## src/rtl/pipeline_hazard_ctrl_pkg.sv

```systemverilog
// +------------------------------------------------------------------+
// | pipeline_hazard_ctrl_pkg : shared types for the hazard controller |
// | Rev 1.0                                                           |
// +------------------------------------------------------------------+
`default_nettype none

package pipeline_hazard_ctrl_pkg;

  typedef enum logic [1:0] {
    ST_RUN    = 2'd0,
    ST_DRAIN  = 2'd1,
    ST_HALTED = 2'd2
  } state_e;

  localparam logic [3:0] REG_ZERO = 4'd0;

  typedef struct packed {
    logic pc_write;
    logic fd_write;
    logic de_write;
    logic xm_write;
    logic mw_write;
    logic fd_flush;
    logic de_flush;
  } ctrl_t;

  function automatic ctrl_t mk_ctrl(input logic pc, input logic fd, input logic de,
                                    input logic xm, input logic mw,
                                    input logic fdf, input logic def);
    ctrl_t c;
    c.pc_write = pc;
    c.fd_write = fd;
    c.de_write = de;
    c.xm_write = xm;
    c.mw_write = mw;
    c.fd_flush = fdf;
    c.de_flush = def;
    return c;
  endfunction

endpackage

`default_nettype wire

```

## src/rtl/pipeline_hazard_ctrl_load_use_detect.sv

```systemverilog
// +------------------------------------------------------------------+
// | load_use_detect : combinational LW-in-DE vs FD-source compare     |
// | Rev 1.0                                                           |
// +------------------------------------------------------------------+
`default_nettype none

module load_use_detect
  import pipeline_hazard_ctrl_pkg::*;
(
  input  logic       mem_read_de,
  input  logic [3:0] dst_reg_de,
  input  logic [3:0] rs_fd,
  input  logic [3:0] rt_fd,
  input  logic       uses_rs_fd,
  input  logic       uses_rt_fd,
  output logic       lu
);

  // R0 reads always return zero, so a load targeting it cannot create a hazard.
  assign lu = mem_read_de && (dst_reg_de != REG_ZERO) &&
              ((uses_rs_fd && (rs_fd == dst_reg_de)) ||
               (uses_rt_fd && (rt_fd == dst_reg_de)));

endmodule

`default_nettype wire

```

## src/rtl/pipeline_hazard_ctrl.sv

```systemverilog
// +------------------------------------------------------------------+
// | pipeline_hazard_ctrl : stall/flush/halt control for the 5-stage   |
// | core. Optional perf counters enabled by macro PERF_CNT_EN.        |
// | Rev 1.0                                                           |
// +------------------------------------------------------------------+
`default_nettype none

module pipeline_hazard_ctrl
  import pipeline_hazard_ctrl_pkg::*;
#(
  parameter int HALT_DRAIN = 3,
  parameter int CNT_W      = 16
) (
  input  logic             clk,
  input  logic             rst_n,
  input  logic             mem_read_de,
  input  logic [3:0]       dst_reg_de,
  input  logic [3:0]       rs_fd,
  input  logic [3:0]       rt_fd,
  input  logic             uses_rs_fd,
  input  logic             uses_rt_fd,
  input  logic             branch_taken_x,
  input  logic             halt_fd,
  input  logic             mem_busy,
  output logic             pc_write,
  output logic             fd_write,
  output logic             de_write,
  output logic             xm_write,
  output logic             mw_write,
  output logic             fd_flush,
  output logic             de_flush,
  output logic             halted,
  output logic [CNT_W-1:0] stall_cycles,
  output logic [CNT_W-1:0] flush_events
);

  localparam int CW = (HALT_DRAIN > 1) ? $clog2(HALT_DRAIN) : 1;

  state_e          state_q, state_d;
  logic [CW-1:0]   cnt_q, cnt_d;
  ctrl_t           ctrl;
  logic            halted_c;
  logic            branch_flush;
  logic            lu;

  load_use_detect u_lu (
    .mem_read_de (mem_read_de),
    .dst_reg_de  (dst_reg_de),
    .rs_fd       (rs_fd),
    .rt_fd       (rt_fd),
    .uses_rs_fd  (uses_rs_fd),
    .uses_rt_fd  (uses_rt_fd),
    .lu          (lu)
  );

  always_comb begin
    state_d      = state_q;
    cnt_d        = cnt_q;
    ctrl         = mk_ctrl(1'b0, 1'b0, 1'b0, 1'b0, 1'b0, 1'b0, 1'b0);
    halted_c     = 1'b0;
    branch_flush = 1'b0;
    if (!rst_n) begin
      ctrl = mk_ctrl(1'b0, 1'b0, 1'b0, 1'b0, 1'b0, 1'b1, 1'b1);
    end else begin
      case (state_q)
        ST_RUN: begin
          if (mem_busy) begin
            ctrl = mk_ctrl(1'b0, 1'b0, 1'b0, 1'b0, 1'b0, 1'b0, 1'b0);
          end else if (branch_taken_x) begin
            ctrl         = mk_ctrl(1'b1, 1'b1, 1'b1, 1'b1, 1'b1, 1'b1, 1'b1);
            branch_flush = 1'b1;
          end else if (lu) begin
            ctrl = mk_ctrl(1'b0, 1'b0, 1'b1, 1'b1, 1'b1, 1'b0, 1'b1);
          end else if (halt_fd) begin
            ctrl    = mk_ctrl(1'b0, 1'b1, 1'b1, 1'b1, 1'b1, 1'b1, 1'b0);
            state_d = ST_DRAIN;
            cnt_d   = CW'(HALT_DRAIN - 1);
          end else begin
            ctrl = mk_ctrl(1'b1, 1'b1, 1'b1, 1'b1, 1'b1, 1'b0, 1'b0);
          end
        end
        ST_DRAIN: begin
          if (mem_busy) begin
            ctrl = mk_ctrl(1'b0, 1'b0, 1'b0, 1'b0, 1'b0, 1'b0, 1'b0);
          end else if (branch_taken_x) begin
            // HLT sat on the wrong path: resume fetching from the branch target.
            ctrl         = mk_ctrl(1'b1, 1'b1, 1'b1, 1'b1, 1'b1, 1'b1, 1'b1);
            branch_flush = 1'b1;
            state_d      = ST_RUN;
          end else begin
            ctrl = mk_ctrl(1'b0, 1'b1, 1'b1, 1'b1, 1'b1, 1'b1, 1'b0);
            if (cnt_q == '0) begin
              state_d = ST_HALTED;
            end else begin
              cnt_d = cnt_q - 1'b1;
            end
          end
        end
        ST_HALTED: begin
          halted_c = 1'b1;
        end
        default: begin
          state_d = ST_RUN;
        end
      endcase
    end
  end

  always_ff @(posedge clk) begin
    if (!rst_n) begin
      state_q <= ST_RUN;
      cnt_q   <= '0;
    end else begin
      state_q <= state_d;
      cnt_q   <= cnt_d;
    end
  end

  assign pc_write = ctrl.pc_write;
  assign fd_write = ctrl.fd_write;
  assign de_write = ctrl.de_write;
  assign xm_write = ctrl.xm_write;
  assign mw_write = ctrl.mw_write;
  assign fd_flush = ctrl.fd_flush;
  assign de_flush = ctrl.de_flush;
  assign halted   = halted_c;

`ifdef PERF_CNT_EN
  logic             stall_inc;
  logic [CNT_W-1:0] stall_cycles_q, stall_cycles_d;
  logic [CNT_W-1:0] flush_events_q, flush_events_d;

  assign stall_inc = !ctrl.pc_write && (state_q != ST_HALTED);

  always_comb begin
    stall_cycles_d = stall_cycles_q;
    flush_events_d = flush_events_q;
    if (stall_inc && (stall_cycles_q != '1)) begin
      stall_cycles_d = stall_cycles_q + 1'b1;
    end
    if (branch_flush && (flush_events_q != '1)) begin
      flush_events_d = flush_events_q + 1'b1;
    end
  end

  always_ff @(posedge clk) begin
    if (!rst_n) begin
      stall_cycles_q <= '0;
      flush_events_q <= '0;
    end else begin
      stall_cycles_q <= stall_cycles_d;
      flush_events_q <= flush_events_d;
    end
  end

  assign stall_cycles = stall_cycles_q;
  assign flush_events = flush_events_q;
`else
  logic unused_perf;
  assign unused_perf  = branch_flush;
  assign stall_cycles = '0;
  assign flush_events = '0;
`endif

endmodule

`default_nettype wire

```

## config.mk

```make
export PLATFORM = asap7
export DESIGN_NAME = pipeline_hazard_ctrl
export DESIGN_NICKNAME = d
export VERILOG_FILES = /design/src/rtl/pipeline_hazard_ctrl_pkg.sv /design/src/rtl/pipeline_hazard_ctrl_load_use_detect.sv /design/src/rtl/pipeline_hazard_ctrl.sv
export SDC_FILE = /design/constraint.sdc
export NUM_CORES = 1
export LEC_CHECK = 0
export BUFFER_PORTS_ARGS = -buffer_cell BUFx2_ASAP7_75t_R
export CAP_MARGIN = 15
export CORE_ASPECT_RATIO = 0.7
export CORE_MARGIN = 1.5
export CORE_UTILIZATION = 25
export CORNER = WC
export DETAILED_ROUTE_END_ITERATION = 16
export PLACE_DENSITY_LB_ADDON = 0.1
export SYNTH_ARGS = -nofsm -noshare
export SYNTH_HDL_FRONTEND = slang
export SYNTH_SLANG_ARGS = --single-unit
export TNS_END_PERCENT = 30
```

## constraint.sdc

```tcl
# times in ps, capacitances in fF
create_clock -name clk -period 420 [get_ports clk]
set_input_delay 84 -clock clk [delete_from_list [all_inputs] [get_ports clk]]
set_output_delay 84 -clock clk [all_outputs]
set_load 3 [all_outputs]
```

==> results of run 1 <==
## final timing paths
path                           start                     to  slack, ps
min                            rst_n  cnt_q[1]$_SDFFE_PN0P_         80
min reg2reg    cnt_q[1]$_SDFFE_PN0P_  cnt_q[1]$_SDFFE_PN0P_        108
max                    dst_reg_de[3]               fd_flush          4
max reg2reg  state_q[0]$_SDFFE_PN0P_  cnt_q[0]$_SDFFE_PN0P_         48
## metal layers
layer  global-route usage [%]  routed length [um]  vias up
M2                      6.577                  90      389
M4                      2.213                  36       30
M6                          0                   0        0
M7                          0                   0        -
M5                      3.374                  40        0
M3                      4.964                  88       70
M1                          -                   -      316
## power by group through the flow
| stage | Combinational, mW | Clock, mW | Sequential (mW) |
|---|---|---|---|
| 3_3_place_gp | 0.0186 | 0 | 0.0102 |
| 6_report | 0.0212 | 0.00897 | 0.0100 |
| 4_1_cts | 0.0206 | 0.00904 | 0.00996 |
| 2_1_floorplan | 0.0180 | 0 | 0.00996 |
| 5_1_grt | 0.0222 | 0.00973 | 0.0100 |
| 3_5_place_dp | 0.0185 | 0 | 0.0102 |
## metrics by stage
step | power (mW) | TNS (ps)
2_1_floorplan | 0.02794 | 0
6_report | 0.04012 | 0
3_5_place_dp | 0.02866 | -48.88
4_1_cts | 0.03960 | -0.3040
3_3_place_gp | 0.02878 | -50.36
5_1_grt | 0.04190 | -7.669
## critical path, stage by stage
cell and delay (ps):
BUFx12f 20, XNOR2x2 42, AND5x2 62, OAI21x1 24
AO21x1 35, AO21x1 31, BUFx3 32
## registers in the layout, indices dropped and copies added (netlist names)
signal / flops
cnt_q: 2
state_q: 2
## layout by cell type, fill, tap and decap left out
master	instances
NAND2x1	2
DFFHQNx2	1
OR3x1	2
DFFHQNx1	3
TIELOx1	32
NOR2x1	2
AND5x2	2
XNOR2x2	6
AO221x1	1
OR4x1	4
OA21x2	4
BUFx2	24
AO21x1	5
AND3x1	6
AND4x1	2
INVx2	1
BUFx3	2
BUFx6f	3
INVx1	8
BUFx12f	3
AND3x4	1
XNOR2x1	2
OA211x2	1
AND2x2	2
OAI21x1	5
OR2x2	1
BUFx4f	1
## timing repair
action                     CTS  global route
gates cloned                 0             0
setup endpoints to repair    3             3
resized for setup           22             6
pin swaps                   11             6
## cell type report
class / count / area (sq um) / area share (%)
flip-flops and latches: 4 / 1.181 / 9.030
inverters: 9 / 0.4082 / 3.122
multi-input cells: 48 / 5.715 / 43.70
repair buffers: 30 / 3.047 / 23.30
tie cells: 32 / 1.400 / 10.70
clock buffers: 3 / 0.2187 / 1.672
well taps: 38 / 1.108 / 8.473
## logic make-up (layout without fill, tap and decap cells)
group	after synthesis	count (layout)	share of synthesized area (%)
compound gates	16	16	16.98
xor+xnor	8	8	13.18
buf+inv	47	42	33.97
flops	4	4	11.71
other cells	1	32	0.4392
simple gates	24	24	23.72
==> key figures, run 1 <==
Place
  • RePlAce Congestion: 0.4872
  • DP HPWL: 222.2 um
  • IO buf count: 27
  • Post-Place Cells: ~160
  • Pre-CTS setup slack: -20.62 ps
  • Post-DP Area: approximately 12 sq um

Logic synthesis
  • Top cell type's share of synthesized area: 25.62%
  • Yosys cell types: 22
  • Top cells by area, synth: BUFx2 (26%), DFFHQNx1 (12%), XNOR2x2 (9.7%)
  • Post-synth ARST share: 0%
  • Mapped Cells: 100
  • Seq/Total Area, Yosys: 11.71%
  • Syn_area_per_cell: between 0.09 and 0.1 sq um
  • Top-count cell post-synth: BUFx2
  • Top cells by count, synth: BUFx2 (35), INVx1 (9), AND3x1 (6), XNOR2x2 (6)
  • Cell taking the most area after synthesis: BUFx2
  • Synth warn: 1
  • #FFs+latches synth: 4
  • Top FF cell, synth: DFFHQNx1
  • Syn Std Cell Area: 9.958 sq um

Power
  • P_leak: 147.7 nW
  • Clock power share: 22.4%
  • Net Sw Frac: 38.23%
  • Flop pwr share: roughly a quarter
  • Psw: about 15 uW
  • Maximum vdd drop: about 0.52 mV
  • PwrDens: slightly above 3000 nW/um^2
  • Combinational fraction of design power: 52.7%
  • Int Pwr: 24.64 uW

Timing
  • Post-route worst setup slack: 3.574 ps
  • Fmax: about 2400 MHz
  • Worst clock skew: 2.298 ps
  • Slew at the pin with the worst max-slew slack: 82.30 ps
  • Final period utilization: 99.15%
  • Hold slack: 80.29 ps
  • Hold Vio Cnt, Final: 0
  • Min Tclk post-route: between 400 and 500 ps
  • RSZ-0062 raised after global routing: yes
  • # setup viols final: 0
  • Rel. slew slack: 74.28%
  • Fin. max-slew vios: 0

Cells and area
  • Share of cells above drive strength 1: 41.27%
  • Final instance area: 13.08 sq um
  • Final Net Count: 148
  • Post-layout util: between 30% and 40%
  • P&R area growth vs syn: 31.33%
  • Cell Count, Final, Fillers Out: 164
  • Antenna fix cells: 0
  • Fill cells: between 150 and 200

Drt
  • Wire length per cell: ~1.6 um
  • Post-route ant nets: 0
  • Via count: approximately 810
  • Via-per-instance ratio: 4.909
  • Remaining routing DRC violations: 0
  • Starting DRT DRC Count: 8
  • Drt pass-1 iters: 3
  • Drt total wl: 256 um

Worst setup path
  • Critical Path End Type: output pin
  • Req. time, crit path: 336 ps
  • Critical path type: input pin to output pin
  • Crit path DAT: between 300 and 400 ps
  • Startpoint Class: input pin
  • Worst-path maximum fanout: 4
  • R2R cell count: 5

Clock network
  • CTS Root Cell: BUFx2
  • Post-CTS setup buffers: 0
  • # clock sinks: 4
  • Clock transition at path regs: 15 ps
  • Num CTS Buffers: 3
  • Maximum root-to-sink buffer count: 2
  • CTS tree: done
  • Hold-fix buffer count after cts: 0
  • Worst skew pair latency: ~50 ps
  • CTS HTree Levels: 1

Hold path
  • HP Class: input pin to flop
  • Hold depth: 2

Die
  • Die width: ~11 um
  • I/O pins: 60
  • Die H: 8.280 um
  • Core footprint: 38.51 sq um
  • Num rows: 19
  • Initial Util: between 20% and 30%
  • Die outline area: 87.30 sq um

Global route
  • Total grt overflow: 0
  • Gr usage total: 3.387%
  • First-pass GRT wire length: 375 um
  • Largest net degree at the start of global routing: 12
  • Vias in the first global route: 830

Status
  • Status: complete, no violations

Run
  • Max_cap viols: 0
Power figures use the tool's default switching activity.
==> run 2: changes to the inputs <==
--- a/config.mk
+++ b/config.mk
@@ -13,6 +13,7 @@
 export CORNER = WC
 export DETAILED_ROUTE_END_ITERATION = 16
 export PLACE_DENSITY_LB_ADDON = 0.1
+export REMOVE_ABC_BUFFERS = 1
 export SYNTH_ARGS = -nofsm -noshare
 export SYNTH_HDL_FRONTEND = slang
 export SYNTH_SLANG_ARGS = --single-unit
==> key figures, run 2 (synthesis gave the netlist of run 1 again) <==
Status
  • Status: complete, no violations

Drt
  • Via-per-instance ratio: 4.855
  • Post-route ant nets: 0
  • Routed wl M4: 35 um
  • Starting DRT DRC Count: 16
  • Remaining routing DRC violations: 0
  • M2 Wirelength: around 100 um
  • M3 WL: 89 um
  • Drt total wl: 250 um
  • Drt pass-1 iters: 2
  • Via count: 801
  • Wire length per cell: 1.515 um

Global route
  • Gr usage total: 3.410%
  • Total grt overflow: 0
  • Vias in the first global route: 783
  • Largest net degree at the start of global routing: 12
  • First-pass GRT wire length: 378 um

Hold path
  • Hold depth: 2
  • HP Class: input pin to flop
  • Hold wc startpoint: rst_n

Clock network
  • # clock sinks: 4
  • CTS Root Cell: BUFx2
  • CTS HTree Levels: 1
  • Post-CTS setup buffers: 0
  • Maximum root-to-sink buffer count: 2
  • Hold-fix buffer count after cts: 0
  • Clock transition at path regs: 14 ps
  • CTS tree: done
  • Num CTS Buffers: 3
  • Worst skew pair latency: between 40 and 50 ps

Worst setup path
  • Req. time, crit path: 336 ps
  • R2R cell count: 5
  • Critical Path End Type: output pin
  • Worst-path maximum fanout: 3
  • Reg2Reg Setup Slack: 66 ps
  • Slowest stage delay, CP: 61 ps
  • Crit. Startpoint: dst_reg_de[1]
  • Critical path's slowest cell: AND5x2
  • Startpoint Class: input pin
  • FF-to-FF Start: cnt_q[0]$_SDFFE_PN0P_
  • Crit-path cells: BUFx6f -> XNOR2x2 -> AND5x2 -> OAI21x1 -> BUFx3 -> OA21x2 -> BUFx6f
  • Top cell by count, worst path: BUFx6f
  • Crit path DAT: 331 ps
  • Critical path type: input pin to output pin

Cells and area
  • Fill cells: slightly below 200
  • Cell Count, Final, Fillers Out: ~170
  • Commonest non-fill, non-tap cell in the layout: TIELOx1
  • Final Net Count: between 100 and 150
  • Final instance area: 12.96 sq um
  • P&R area growth vs syn: 30.16%
  • Top Registers: cnt_q (2), state_q (2)
  • Post-layout util: 33.66%
  • Share of cells above drive strength 1: 40.94%
  • Antenna fix cells: 0
  • Commonest cells after routing, fill and taps aside: TIELOx1 (32), BUFx2 (23), INVx1 (9)

Power
  • Maximum vdd drop: 0.4435 mV
  • P_leak: 145.7 nW
  • PwrDens: 3068 nW/um^2

Die
  • Die H: 8.280 um
  • Initial Util: 25.86%
  • Num rows: 19
  • Core footprint: 38.51 sq um
  • I/O pins: 60
  • Die width: 10.54 um
  • Die outline area: 87.30 sq um

Timing
  • Final period utilization: 98.79%
  • Fmax: 2410 MHz
  • Min Tclk post-route: 414.9 ps
  • # setup viols final: 0
  • Post-Route Setup TNS: 0 ps
  • Fin. max-slew vios: 0
  • Hold slack: 79.74 ps
  • Hold Vio Cnt, Final: 0
  • Worst clock skew: roughly 2.1 ps
  • Rel. slew slack: 74.18%
  • Slew at the pin with the worst max-slew slack: 82.64 ps

Place
  • DP HPWL: 222.9 um
  • IO buf count: 27
  • Post-Place Cells: between 150 and 200
  • RePlAce Congestion: 0.4952
  • Post-DP Area: between 10 and 15 sq um

Run
  • Max_cap viols: 0
run 2: cell count changes in the layout (fill, tap and decap cells not counted), sizes merged:
cell,previous run,this run
BUF,33,34
run 2: routing by layer:
metal / GRT usage, % / vias up / part of all wire [%]
M6: 0 / 0 / 0
M5: 1.809 / 0 / 9.2
M2: 7.212 / 376 / 41
M3: 5.181 / 77 / 36
M1: - / 317 / -
M7: 0 / - / 0
M4: 2.812 / 31 / 14
run 2: path summary, 6_finish.rpt:
path / endpoint
worst max-delay path: fd_write
worst min register to register: cnt_q[1]$_SDFFE_PN0P_
worst max register to register: cnt_q[0]$_SDFFE_PN0P_
worst min-delay path: cnt_q[1]$_SDFFE_PN0P_
run 2: cell type report:
| type | instances | area, sq um | area share [%] |
|---|---|---|---|
| Clock buffer | 3 | 0.2187 | 1.687 |
| Inverter | 9 | 0.3937 | 3.037 |
| Multi-Input combinational cell | 48 | 5.715 | 44.09 |
| Sequential cell | 4 | 1.181 | 9.111 |
| Tap cell | 38 | 1.108 | 8.549 |
| Tie cell | 32 | 1.400 | 10.80 |
| Timing Repair Buffer | 31 | 2.945 | 22.72 |
run 2: repair_timing:
action / 4_1_cts / 5_1_grt
pin swaps: 10 / 10
endpoints found under the setup margin: 4 / 3
resized for setup: 15 / 11
run 2: power by group:
group / total [mW] / internal (mW) / switching (mW)
Combinational: 0.0209 / 0.00928 / 0.0115
Sequential: 0.00994 / 0.00950 / 0.000428
Clock: 0.00889 / 0.00558 / 0.00330
Total: 0.0398 / 0.0244 / 0.0153
run 2: per-stage QoR:
step | power (mW) | setup WS [ps]
6_report | 0.03977 | 5.099
3_5_place_dp | 0.02878 | -19.40
2_1_floorplan | 0.02309 | 36.76
4_1_cts | 0.03907 | 0.03184
5_1_grt | 0.04152 | -0.08291
3_3_place_gp | 0.02891 | -18.20
run 2: critical path, delay by kind of cell:
family                 cells  cell delay (ps)
buffers and inverters      3               82
AND/OR/NAND/NOR            1               61
AO/OA/AOI/OAI              2               60
XOR/XNOR                   1               43
==> run 3: changes to the inputs <==
--- a/config.mk
+++ b/config.mk
@@ -16,5 +16,7 @@
 export REMOVE_ABC_BUFFERS = 1
 export SYNTH_ARGS = -nofsm -noshare
 export SYNTH_HDL_FRONTEND = slang
+export SYNTH_HIERARCHICAL = 1
+export SYNTH_MINIMUM_KEEP_SIZE = 0
 export SYNTH_SLANG_ARGS = --single-unit
 export TNS_END_PERCENT = 30
==> key figures, run 3 <==
Status
  • Status: finished with violations
  • Violated checks: setup timing

Clock network
  • Clock transition at path regs: 15 ps
  • # clock sinks: 4
  • Maximum root-to-sink buffer count: 2
  • CTS HTree Levels: 1
  • Worst skew pair latency: between 40 and 50 ps
  • CTS tree: done
  • CTS Root Cell: BUFx2
  • Hold-fix buffer count after cts: 0
  • Num CTS Buffers: 3
  • Post-CTS setup buffers: 0

Die
  • Num rows: 17
  • Die H: 7.945 um
  • Core footprint: 32.22 sq um
  • I/O pins: 60
  • Die outline area: 79.96 sq um
  • Die width: 10.06 um
  • Initial Util: 27.10%

Timing
  • Slew at the pin with the worst max-slew slack: 99.36 ps
  • Fmax: between 2000 and 2500 MHz
  • Final period utilization: 113.0%
  • RSZ-0062 raised after global routing: yes
  • Worst clock skew: 1.844 ps
  • Min Tclk post-route: 474.6 ps
  • Rel. slew slack: 68.95%
  • Fin. max-slew vios: 0
  • Post-route worst setup slack: -54.63 ps
  • # setup viols final: 4
  • Hold slack: between 70 and 80 ps
  • Hold Vio Cnt, Final: 0

Logic synthesis
  • Largest family of logic cells by synthesized area: buffers and inverters
  • Syn Std Cell Area: 8.733 sq um
  • Synthesized-area fraction occupied by adder cells: 0%
  • Simple-Gate Fraction of Synth Area: between 15 and 20%
  • Synth warn: 33
  • Yosys cell types: 23
  • Top cells by area, synth: BUFx2 (29%), DFFHQNx1 (13%), XNOR2x2 (13%)
  • Cell taking the most area after synthesis: BUFx2
  • Syn_area_per_cell: 0.09924 sq um
  • Top FF cell, synth: DFFHQNx1
  • Top cell type's share of synthesized area: 29.22%
  • Post-synthesis compound-gate area fraction: around 18%
  • Top cells by count, synth: BUFx2 (35), INVx1 (8), XNOR2x2 (7)
  • Mapped Cells: 88
  • Top-count cell post-synth: BUFx2
  • Area share of xor/xnor cells in the synthesized design: 14.86%
  • #FFs+latches synth: 4
  • Post-synth ARST share: 0%
  • Seq/Total Area, Yosys: between 10% and 20%

Worst setup path
  • Critical path's slowest cell: AND5x1
  • Critical Path End Type: output pin
  • Top cell by count, worst path: BUFx6f
  • Critical path type: input pin to output pin
  • Worst-path maximum fanout: 3
  • Slowest stage delay, CP: 59 ps
  • Crit path DAT: between 300 and 400 ps
  • Crit-path cells: BUFx6f -> XNOR2x2 -> AND5x1 -> OA211x2 -> INVx2 -> AND2x4 -> OA21x2 -> OR2x2 -> BUFx6f
  • Req. time, crit path: 336 ps
  • Startpoint Class: input pin

Place
  • RePlAce Congestion: 0.4817
  • IO buf count: 27
  • DP HPWL: 208.5 um
  • Pre-CTS setup slack: -82.73 ps

Cells and area
  • P&R area growth vs syn: 34.40%
  • Top Registers: cnt_q (2), state_q (2)
  • Fill cells: 172
  • Antenna fix cells: 0
  • Sequential standard cell area: ~1.2 sq um
  • Commonest non-fill, non-tap cell in the layout: TIELOx1
  • Footprint of the multi-input gates: 4.476 sq um
  • Share of cells above drive strength 1: 47.41%
  • Final Net Count: 138
  • Commonest cells after routing, fill and taps aside: TIELOx1 (32), BUFx2 (19), BUFx6f (8)

Power
  • Maximum vdd drop: 0.6907 mV
  • P_leak: 132.5 nW
  • PwrDens: 3269 nW/um^2

Drt
  • Drt pass-1 iters: 2
  • Post-route ant nets: 0
  • Remaining routing DRC violations: 0
  • Via-per-instance ratio: 4.580
  • Starting DRT DRC Count: 8
  • Via count: 687
  • Drt total wl: 231 um
  • Wire length per cell: 1.540 um

Global route
  • Largest net degree at the start of global routing: 9
  • Total grt overflow: 0
  • Vias in the first global route: about 740
  • First-pass GRT wire length: 347 um
  • Gr usage total: 3.514%

Run
  • Max_cap viols: 0

Hold path
  • HP Class: input pin to flop
-- run 3: path summary, 6_finish.rpt --
check                                        startpoint                       to  slack (ps)  cells past startpoint
worst max-delay path                      dst_reg_de[2]                 fd_flush         -55                      9
worst min-delay path                              rst_n  state_q[0]$_SDFFE_PN0P_          74                      2
worst max register to register  state_q[1]$_SDFFE_PN0P_    cnt_q[0]$_SDFFE_PN0P_         115                      4
worst min register to register    cnt_q[0]$_SDFFE_PN0P_    cnt_q[0]$_SDFFE_PN0P_         108                      3
-- run 3: timing repair --
item / CTS / global route
endpoints found under the setup margin: 4 / 4
gates resized for setup: 32 / 1
pin swaps: 10 / 1
-- run 3: per-layer routing --
metal | GRT usage [%] | routed length (um) | vias up
M7 | 0 | 0 | -
M6 | 0 | 0 | 0
M5 | 2.990 | 31 | 0
M4 | 2.599 | 33 | 26
M3 | 4.733 | 70 | 68
M2 | 7.398 | 96 | 315
M1 | - | - | 278
-- run 3: logic make-up after synthesis --
kind of cell | count (synthesis)
buf+inv | 45
simple gates | 16
compound gates | 14
xor+xnor | 8
flops | 4
other cells | 1
-- run 3: cell type report --
class / instances / area share, %
tie: 32 / 11.93
inverter: 9 / 3.602
timing repair buffer: 30 / 26.09
multi-input combinational: 38 / 38.14
clock buffer: 3 / 1.863
tap: 34 / 8.447
sequential: 4 / 9.938
-- run 3: power breakdown --
| group | leakage [nW] | total (mW) | switching [mW] | internal, mW |
|---|---|---|---|---|
| registers | 10.3 | 0.00969 | 0.000342 | 0.00934 |
| clock network | 2.83 | 0.00901 | 0.00342 | 0.00559 |
| logic | 119 | 0.0197 | 0.0101 | 0.00944 |
| total | 133 | 0.0384 | 0.0139 | 0.0244 |
-- run 3: critical path, delay by kind of cell --
family                 cells  cell delay, ps
buffers and inverters      3              63
AND/OR/NAND/NOR            3             123
AO/OA/AOI/OAI              2              78
XOR/XNOR                   1              41
-- run 3: per-stage QoR --
stage          std cells  power (mW)  TNS (ps)  util (%)  cell area [sq um]
6_report             150     0.03837    -160.5     36.43              11.74
5_1_grt              150     0.04013    -185.5     36.43              11.74
4_1_cts              150     0.03827    -165.2     36.33              11.71
3_5_place_dp         147     0.02703    -273.5     32.81              10.57
3_3_place_gp         147     0.02712    -277.6     32.81              10.57
2_1_floorplan         83     0.02186    -17.91         -              7.392
